## src/rtl/register.sv

```systemverilog
// Single WIDTH-bit storage register with a qualified write strobe.
// The read output comes straight from the flop, so there is no path from the write-side inputs.
module register #(
    parameter int               WIDTH       = 32,
    parameter logic [WIDTH-1:0] RESET_VALUE = '0
) (
    input  logic             CLK,
    input  logic             RST_N,
    input  logic             enabled,
    input  logic             addressed,
    input  logic [WIDTH-1:0] write,
    output logic [WIDTH-1:0] read
);

    logic [WIDTH-1:0] q;

    // Reset takes priority over a write presented on the same edge.
    always_ff @(posedge CLK) begin
        if (!RST_N) begin
            q <= RESET_VALUE;
        end else if (enabled && addressed) begin
            q <= write;
        end
    end

    assign read = q;

endmodule

```

## config.mk

```make
export PLATFORM = asap7
export DESIGN_NAME = register
export DESIGN_NICKNAME = d
export VERILOG_FILES = /design/src/rtl/register.sv
export SDC_FILE = /design/constraint.sdc
export NUM_CORES = 1
export LEC_CHECK = 0
export ABC_AREA = 0
export BUFFER_PORTS_ARGS = -buffer_cell BUFx2_ASAP7_75t_R
export CORE_AREA = 3 3 11.6 9.3
export CORNER = WC
export DETAILED_ROUTE_END_ITERATION = 10
export DIE_AREA = 0 0 14.6 12.3
export GPL_ROUTABILITY_DRIVEN = 1
export MAX_ROUTING_LAYER = M5
export PLACE_DENSITY_LB_ADDON = 0.08
export SYNTH_ARGS = -nofsm -noshare
export SYNTH_HDL_FRONTEND = slang
export SYNTH_SLANG_ARGS = --single-unit
```

## constraint.sdc

```tcl
# times in ps, capacitances in fF
create_clock -name CLK -period 410 [get_ports CLK]
set_clock_uncertainty 10 [all_clocks]
set_input_delay 82 -clock CLK [delete_from_list [all_inputs] [get_ports CLK]]
set_output_delay 82 -clock CLK [all_outputs]
set_load 5 [all_outputs]
```

==> results of run 1 <==
[power breakdown]
group | total (uW) | switching (uW) | internal, uW
sequential | 79.2 | 2.49 | 76.6
combinational | 31.6 | 17.7 | 13.6
clock | 30.9 | 21.1 | 9.79
total | 142 | 41.3 | 100
[cell families (layout without fill, tap and decap cells)]
logic type / Yosys count / count (layout) / synth area share
AOI/OAI and AO/OA: 64 / 64 / 0.304
buffers and inverters: 49 / 108 / 0.170
DFF: 32 / 32 / 0.405
and+or+nand+nor: 32 / 32 / 0.121
[critical path, cell delays in order, from the launching register on]
cell and delay (ps):
DFFHQNx1 95, INVx1 21, BUFx2 44
[layout by cell type, fill, tap and decap left out]
| master | n |
|---|---|
| INVx1 | 32 |
| BUFx6f | 2 |
| BUFx2 | 70 |
| DFFHQNx1 | 32 |
| BUFx5 | 2 |
| OA21x2 | 32 |
| AOI21x1 | 32 |
| BUFx3 | 2 |
| AND3x1 | 32 |
[path summary, 6_finish.rpt]
path,endpoint,slack [ps]
max reg2reg,read[0],230
min,read[29],51
min reg2reg,read[22],98
max,read[4],85
[final cells by class]
cell class	instances	area, um^2	area share
clock buffer	5	0.365	0.0132
inverter	32	1.40	0.0507
tap	44	1.28	0.0465
timing repair buffer	71	5.44	0.197
sequential	32	9.33	0.338
multi-input combinational	96	9.80	0.355
[routing by layer]
layer,GRT usage,part of all wire,wire [um],vias up
M1,-,-,-,696
M2,0.0629,0.35,197,823
M3,0.0607,0.38,216,96
M4,0.0310,0.14,81,46
M5,0.0320,0.13,74,0
M6,-,0,0,0
M7,-,0,0,-
[metrics by stage]
| step | cell area (um^2) | cells | util | hold WS (ps) |
|---|---|---|---|---|
| after floorplan | 23.1 | 177 | - | 77.0 |
| after CTS | 27.6 | 280 | 0.545 | 48.7 |
| after global routing | 27.6 | 280 | 0.545 | 45.8 |
| final | 27.6 | 280 | 0.545 | 51.1 |
| after detailed placement | 27.3 | 275 | 0.538 | 98.7 |
| after global placement | 27.3 | 275 | 0.538 | 98.3 |
==> results.yml, run 1 <==
route:
  drcViolationCount: 0
  drt_iter0_markers: 58
  wl_per_cell_um: 2.03
  drt_wl_total_um: 568
  viasPerCell: 5.93
  first_pass_iters: 2
  ant_nets: 0
  routed-via-count: 1661
global_route:
  grt_pass1_wl_um: 828
  grtUsageTotal: 0.0483
  grt_max_degree: 33
  grt_pass1_vias: 1546
  overflow: 0
sta:
  final_hold_viol_count: 0
  grt_setup_unrepaired: "false"
  finalMaxSlewViolations: 0
  tightest_slew_ps: 168
  slew_headroom: 0.475
  setup_viol: 0
  post-route-min-period_ps: 325
  tns_ps: 0
  clock.fmax_ghz: 3.08
  setup_ws_ps: 85.4
  period_share: 0.792
yosys:
  ys_types: 9
  synth_seq_cells: 32
  yosys_warnings: 1
  ys.flop_type: "DFFHQNx1"
  netlist_top_cells_area: "DFFHQNx1 40%, AOI21x1 16%, OA21x2 14%"
  synth_common_cells: "32 x AND3x1, 32 x AOI21x1, 32 x DFFHQNx1, 32 x INVx1, 32 x OA21x2"
  yosysTopAreaCell: "DFFHQNx1"
  syn_avg_cell_area_um2: 0.130
  netlist_area_um2: 23.1
  ys_seq_area_frac: 0.405
  synth_top_area_frac: 0.405
  synthArstFlopShare: 0
  synthCells: 177
  syn_nets: 213
min_path:
  min_path_cells: 3
  hp-class: "in2reg"
  hold_start: "write[29]"
power_and_ir_drop:
  peakVddDrop_uv: 1820
  p_total_uw: 142
  powerDensity_nw_per_um2: 5130
  p_leak_uw: 0.365
placement:
  dp_slack_ps: 106
  port_buffers: 67
  dp_hpwl_um: 460
  gp_congestion: 0.514
clocking:
  cts_hold_buffers: 0
  post-cts-setup-buffers: 0
  cts_buffers: 5
  cts-resized-gates: 0
  cts-root-buf: "BUFx2"
  cts.sink_count: 32
  cts_tree: "built"
  clockBufferDepth: 2
  worst_skew_pair.late_latency_ps: 72
  htreeDepth: 2
  clk_pin_slew_worst_paths_ps: 42
flow_run:
  maxCapViolations: 0
final_layout:
  n_antenna_cell: 0
  fill_cells: 315
  drive_above_1_share: 0.458
  syn_to_final_growth_pct: 19.8
  largest_reg_flops: 32
  nets: 274
worst_setup_path:
  reg2reg_depth: 2
  required_ps: 318
  critPathLaunch: "read[4]"
  timing.rr.start: "read[0]"
  start_kind: "flop"
  endpoint_kind: "output pin"
  crit_type: "reg2out"
  crit_arrival_ps: 233
  critPathMaxFanout: 2
floorplan:
  die_w_um: 14.6
  boundaryPins: 68
  fp.dieH_um: 12.3
  coreArea_um2: 50.7
  die_area_um2: 180
  initial_core_util: 0.455
  placementRows: 22
status:
  run_status: "finished, final reports clean"
Note: power is estimated with default switching activity, not from simulation.
==> run 2, diff against run 1 <==
--- a/config.mk
+++ b/config.mk
@@ -5,12 +5,12 @@
 export SDC_FILE = /design/constraint.sdc
 export NUM_CORES = 1
 export LEC_CHECK = 0
-export ABC_AREA = 0
+export ABC_AREA = 1
 export BUFFER_PORTS_ARGS = -buffer_cell BUFx2_ASAP7_75t_R
-export CORE_AREA = 3 3 11.6 9.3
+export CORE_AREA = 3 3 12.6 10
 export CORNER = WC
 export DETAILED_ROUTE_END_ITERATION = 10
-export DIE_AREA = 0 0 14.6 12.3
+export DIE_AREA = 0 0 15.6 13
 export GPL_ROUTABILITY_DRIVEN = 1
 export MAX_ROUTING_LAYER = M5
 export PLACE_DENSITY_LB_ADDON = 0.08
==> constraint.sdc (replaced) <==
# times in ps, capacitances in fF
create_clock -name CLK -period 300 [get_ports CLK]
set_clock_uncertainty 10 [all_clocks]
set_input_delay 60 -clock CLK [delete_from_list [all_inputs] [get_ports CLK]]
set_output_delay 60 -clock CLK [all_outputs]
set_load 5 [all_outputs]
==> run 2 against run 1 <==
Net effect: the flow now finishes with violations (negative setup slack); final area increased by 41%; power grew 62%; global-route usage rose by 0.29 points; via count is 27% higher; clock power is 80% higher; die area is 13% higher; first-iteration DRC count shrank 41%; largest power group unchanged.
==> results.yml, run 2 <==
worst_setup_path:
  crit_buf_inv: 2
  start_kind: "flop"
  slowest_delay_ps: 95
  cpMaxStageDelayCell: "DFFHQNx1"
  path_cells: "INVx1 > BUFx3"
  critPathMaxFanout: 2
  reg2reg_depth: 5
  endpoint_kind: "output pin"
  timing.rr.start: "read[10]"
  crit_arrival_ps: 230
  r2r_end: "read[10]"
  crit_family: "flip-flops"
  cp.depth: 2
  required_ps: 230
  crit_type: "reg2out"
  rrSetupSlack_ps: 66
min_path:
  hold_start: "write[1]"
  hp-class: "in2reg"
  min_path_cells: 3
  worst_hold_path.endpoint: "read[1]"
yosys:
  syn_nets: 246
  yosysTopAreaCell: "DFFHQNx1"
  yosys_warnings: 1
  synthCells: 210
  synth_top_area_frac: 0.325
  netlist_top_cells_area: "DFFHQNx1 33%, AOI21x1 26%, NAND3x1 18%"
  netlist_area_um2: 28.7
  ys.flop_type: "DFFHQNx1"
  syn_avg_cell_area_um2: 0.137
  synthArstFlopShare: 0
  ys_types: 7
  synth_seq_cells: 32
  ys_seq_area_frac: 0.325
  synth_common_cells: "64 x AOI21x1, 64 x INVx1, 32 x DFFHQNx1, 32 x NAND3x1, 14 x BUFx12f"
sta:
  whs_ps: 6.37
  clock.fmax_ghz: 3.33
  final_hold_viol_count: 0
  setup_viol: 1
  setup_ws_ps: -0.185
  slew_headroom: 0.691
  post-route-min-period_ps: 300
  grt_setup_unrepaired: "true"
  tightest_slew_ps: 98.8
  period_share: 1.00
  finalMaxSlewViolations: 0
route:
  first_pass_iters: 2
  dr_wl_m3_um: 266
  m4_length_um: 65
  drt_wl_total_um: 648
  drt_iter0_markers: 34
  wl_m2_um: 254
  ant_nets: 0
  routed-via-count: 2107
  viasPerCell: 5.28
  wl_per_cell_um: 1.62
  drcViolationCount: 0
placement:
  port_buffers: 67
  dp_cells: 323
  placedInstanceArea_um2: 33.0
  gp_congestion: 0.517
  dp_hpwl_um: 515
flow_run:
  maxCapViolations: 0
power_and_ir_drop:
  p_leak_uw: 0.498
  p_total_uw: 229
  powerDensity_nw_per_um2: 5870
  peakVddDrop_uv: 1650
status:
  violations: "negative setup slack"
  run_status: "finished, violations left"
floorplan:
  fp.dieH_um: 13
  placementRows: 25
  die_area_um2: 203
  die_w_um: 15.6
  coreArea_um2: 64.5
  boundaryPins: 68
  initial_core_util: 0.445
clocking:
  cts_buffers: 5
  clockBufferDepth: 2
  cts-root-buf: "BUFx2"
  cts_tree: "built"
  htreeDepth: 2
  worst_skew_pair.late_latency_ps: 76
  cts.sink_count: 32
  clk_pin_slew_worst_paths_ps: 46
final_layout:
  largest_reg_flops: 32
  final_common_cell: "BUFx2"
  drive_above_1_share: 0.450
  final_cell_area_um2: 39.0
  n_antenna_cell: 0
  final_cells: 399
  syn_to_final_growth_pct: 36.0
  nets: 384
  mostFrequentLayoutCells: "109 x BUFx2, 64 x INVx1, 64 x AOI21x1"
global_route:
  grt_pass1_wl_um: 998
  grt_pass1_vias: 1935
  overflow: 0
  grt_max_degree: 17
  grtUsageTotal: 0.0512
==> run 2: cells by family (layout without fill, tap and decap cells) <==
family | after synthesis | count (layout) | share of synthesized area
AO/OA/AOI/OAI | 64 | 64 | 0.260
buffers and inverters | 82 | 221 | 0.235
flip-flops | 32 | 32 | 0.325
AND/OR/NAND/NOR | 32 | 32 | 0.179
==> run 2: routing by layer <==
layer,GRT usage,vias up,part of all wire
M2,0.0795,1056,0.39
M6,-,0,0
M5,0.0232,0,0.094
M4,0.0244,46,0.10
M1,-,919,-
M3,0.0674,86,0.41
M7,-,-,0
==> run 2: worst max path at each step <==
stage | start | slack [ps] | end
floorplan | enabled | 90 | read[21]
detailed placement | addressed | 27 | read[10]
global placement | addressed | 28 | read[20]
global route | read[31] | -15 | read[31]
CTS | read[26] | -5 | read[26]
finish | read[26] | -0.2 | read[26]
==> run 2: layout make-up <==
cell class	count	area, um^2
clock buffers	8	0.627
fillers	370	25.5
inverters	65	2.86
multi-input cells	96	12.6
flip-flops and latches	32	9.33
well taps	50	1.46
repair buffers	148	12.1
==> run 2: worst register-to-register path, stage delays in order (launching register included) <==
cell and delay [ps]:
DFFHQNx1 90, BUFx2 37, BUFx2 29, AOI21x1 18, INVx1 16, AOI21x1 17
==> run 2: through the flow <==
step / util / setup TNS (ps) / setup WS (ps)
detailed placement: 0.511 / 0 / 26.5
global placement: 0.511 / 0 / 28.0
floorplan: - / 0 / 89.9
finish: 0.605 / -0.185 / -0.185
global route: 0.605 / -214 / -15.3
CTS: 0.561 / -17.3 / -5.50
==> run 2: repair_timing <==
action	in CTS	in global routing
gates resized for setup	19	13
setup endpoints to repair	32	32
setup buffers	27	11
hold buffers	5	25
hold endpoints to repair	5	25
==> run 2: power breakdown <==
group,switching [uW],total [uW],internal (uW)
registers,2.36,107,105
logic,36.5,66.4,29.5
clock network,32.5,55.5,23.0
==> run 3, diff against run 2 <==
--- a/config.mk
+++ b/config.mk
@@ -6,14 +6,15 @@
 export NUM_CORES = 1
 export LEC_CHECK = 0
 export ABC_AREA = 1
-export BUFFER_PORTS_ARGS = -buffer_cell BUFx2_ASAP7_75t_R
 export CORE_AREA = 3 3 12.6 10
 export CORNER = WC
 export DETAILED_ROUTE_END_ITERATION = 10
 export DIE_AREA = 0 0 15.6 13
+export DONT_BUFFER_PORTS = 1
 export GPL_ROUTABILITY_DRIVEN = 1
 export MAX_ROUTING_LAYER = M5
 export PLACE_DENSITY_LB_ADDON = 0.08
+export SKIP_LAST_GASP = 1
 export SYNTH_ARGS = -nofsm -noshare
 export SYNTH_HDL_FRONTEND = slang
 export SYNTH_SLANG_ARGS = --single-unit
==> run 3 against run 2 <==
Net effect: the run now ends clean; cell count fell by 13%; die area did not move; first-iteration DRC count rose by 26%; worst setup slack improved by 15 ps; via count fell by 6.3%; critical endpoint is now read[23].
==> results.yml, run 3 (same netlist as run 2, synthesis figures left out) <==
power_and_ir_drop:
  p_leak_uw: 0.422
  p_total_uw: 207
  powerDensity_nw_per_um2: 5980
  peakVddDrop_uv: 1850
sta:
  tns_ps: 0
  setup_viol: 0
  finalMaxSlewViolations: 0
  post-route-min-period_ps: 285
  final_hold_viol_count: 0
  tightest_slew_ps: 112
  clock.fmax_ghz: 3.51
  slew_headroom: 0.649
  grt_setup_unrepaired: "false"
  period_share: 0.951
  whs_ps: 21.3
placement:
  dp_hpwl_um: 453
  gp_congestion: 0.516
  port_buffers: 0
clocking:
  cts_buffers: 5
  cts-root-buf: "BUFx2"
  worst_skew_pair.late_latency_ps: 74
  htreeDepth: 2
  cts.sink_count: 32
  clk_pin_slew_worst_paths_ps: 46
  clockBufferDepth: 2
  cts_tree: "built"
route:
  viasPerCell: 5.66
  wl_m2_um: 210
  drt_wl_total_um: 648
  wl_per_cell_um: 1.86
  ant_nets: 0
  drt_iter0_markers: 43
  dr_wl_m3_um: 301
  m4_length_um: 76
  routed-via-count: 1975
  drcViolationCount: 0
  first_pass_iters: 4
worst_setup_path:
  critPathMaxFanout: 2
  path_cells: "INVx2"
  cpMaxStageDelayCell: "DFFHQNx1"
  start_kind: "flop"
  required_ps: 230
  endpoint_kind: "output pin"
  crit_arrival_ps: 215
  cp.depth: 1
  crit_buf_inv: 1
  crit_family: "flip-flops"
  slowest_delay_ps: 102
  reg2reg_depth: 5
  crit_type: "reg2out"
floorplan:
  placementRows: 25
  fp.dieH_um: 13
  coreArea_um2: 64.5
  boundaryPins: 68
  initial_core_util: 0.445
  die_w_um: 15.6
  die_area_um2: 203
final_layout:
  mostFrequentLayoutCells: "104 x BUFx2, 64 x AOI21x1, 33 x INVx2"
  syn_to_final_growth_pct: 20.5
  final_common_cell: "BUFx2"
  fill_cells: 347
  multi_input_area_um2: 12.6
  largest_reg_flops: 32
  nets: 334
  fin_util: 0.536
  n_antenna_cell: 0
  seq_area_um2: 9.33
  drive_above_1_share: 0.465
global_route:
  grtUsageTotal: 0.0517
  grt_pass1_wl_mm: 1.02
  grt_pass1_vias: 2019
  grt_max_degree: 65
  overflow: 0
flow_run:
  maxCapViolations: 0
min_path:
  min_path_cells: 4
  hp-class: "in2reg"
status:
  run_status: "finished, final reports clean"
run 3: cell types whose count changed in the layout (fill, tap and decap cells not counted):
cell	before	now
BUFx4	2	0
BUFx3	33	0
INVx1	64	32
INVx2	1	33
BUFx2	109	104
BUFx6f	11	1
run 3: power by group:
group | internal, uW | total, uW | switching [uW] | leakage [uW]
clock | 23.0 | 55.5 | 32.5 | 0.00849
combinational | 18.6 | 42.2 | 23.3 | 0.329
sequential | 105 | 109 | 4.30 | 0.0850
run 3: path summary, 6_finish.rpt:
path,start,end,slack [ps]
max reg2reg,read[0],read[0],57
max,read[23],read[23],15
min,enabled,read[24],21
min reg2reg,read[21],read[21],123
run 3: what timing repair did:
item                       CTS  global route
hold buffers                96             0
setup buffers                0             1
gates resized for setup     10            22
setup endpoints to repair   10            23
hold endpoints to repair    32             0
run 3: tightest hold or removal path: stages:
cell     delay (ps)
AOI21x1          14
INVx1            14
AOI21x1          12
BUFx2            27
run 3: final cells by class:
| cell class | instances | share of cell area |
|---|---|---|
| multi-input cells | 96 | 0.365 |
| flip-flops and latches | 32 | 0.270 |
| repair buffers | 98 | 0.209 |
| inverters | 65 | 0.0962 |
| well taps | 50 | 0.0422 |
| clock buffers | 8 | 0.0181 |
run 3: metal layers:
layer / track usage / vias up / part of all wire
M2: 0.0688 / 1011 / 0.32
M1: - / 819 / -
M7: - / - / 0
M5: 0.0216 / 0 / 0.091
M6: - / 0 / 0
M3: 0.0796 / 101 / 0.46
M4: 0.0251 / 44 / 0.12
run 3: stage by stage:
step	area, um^2	std cells	worst slack [ps]
after floorplan	28.7	210	89.9
after global placement	26.4	244	90.8
after detailed placement	26.4	244	89.9
after CTS	34.2	348	0.0707
after global routing	34.6	349	0.482
final	34.6	349	14.7
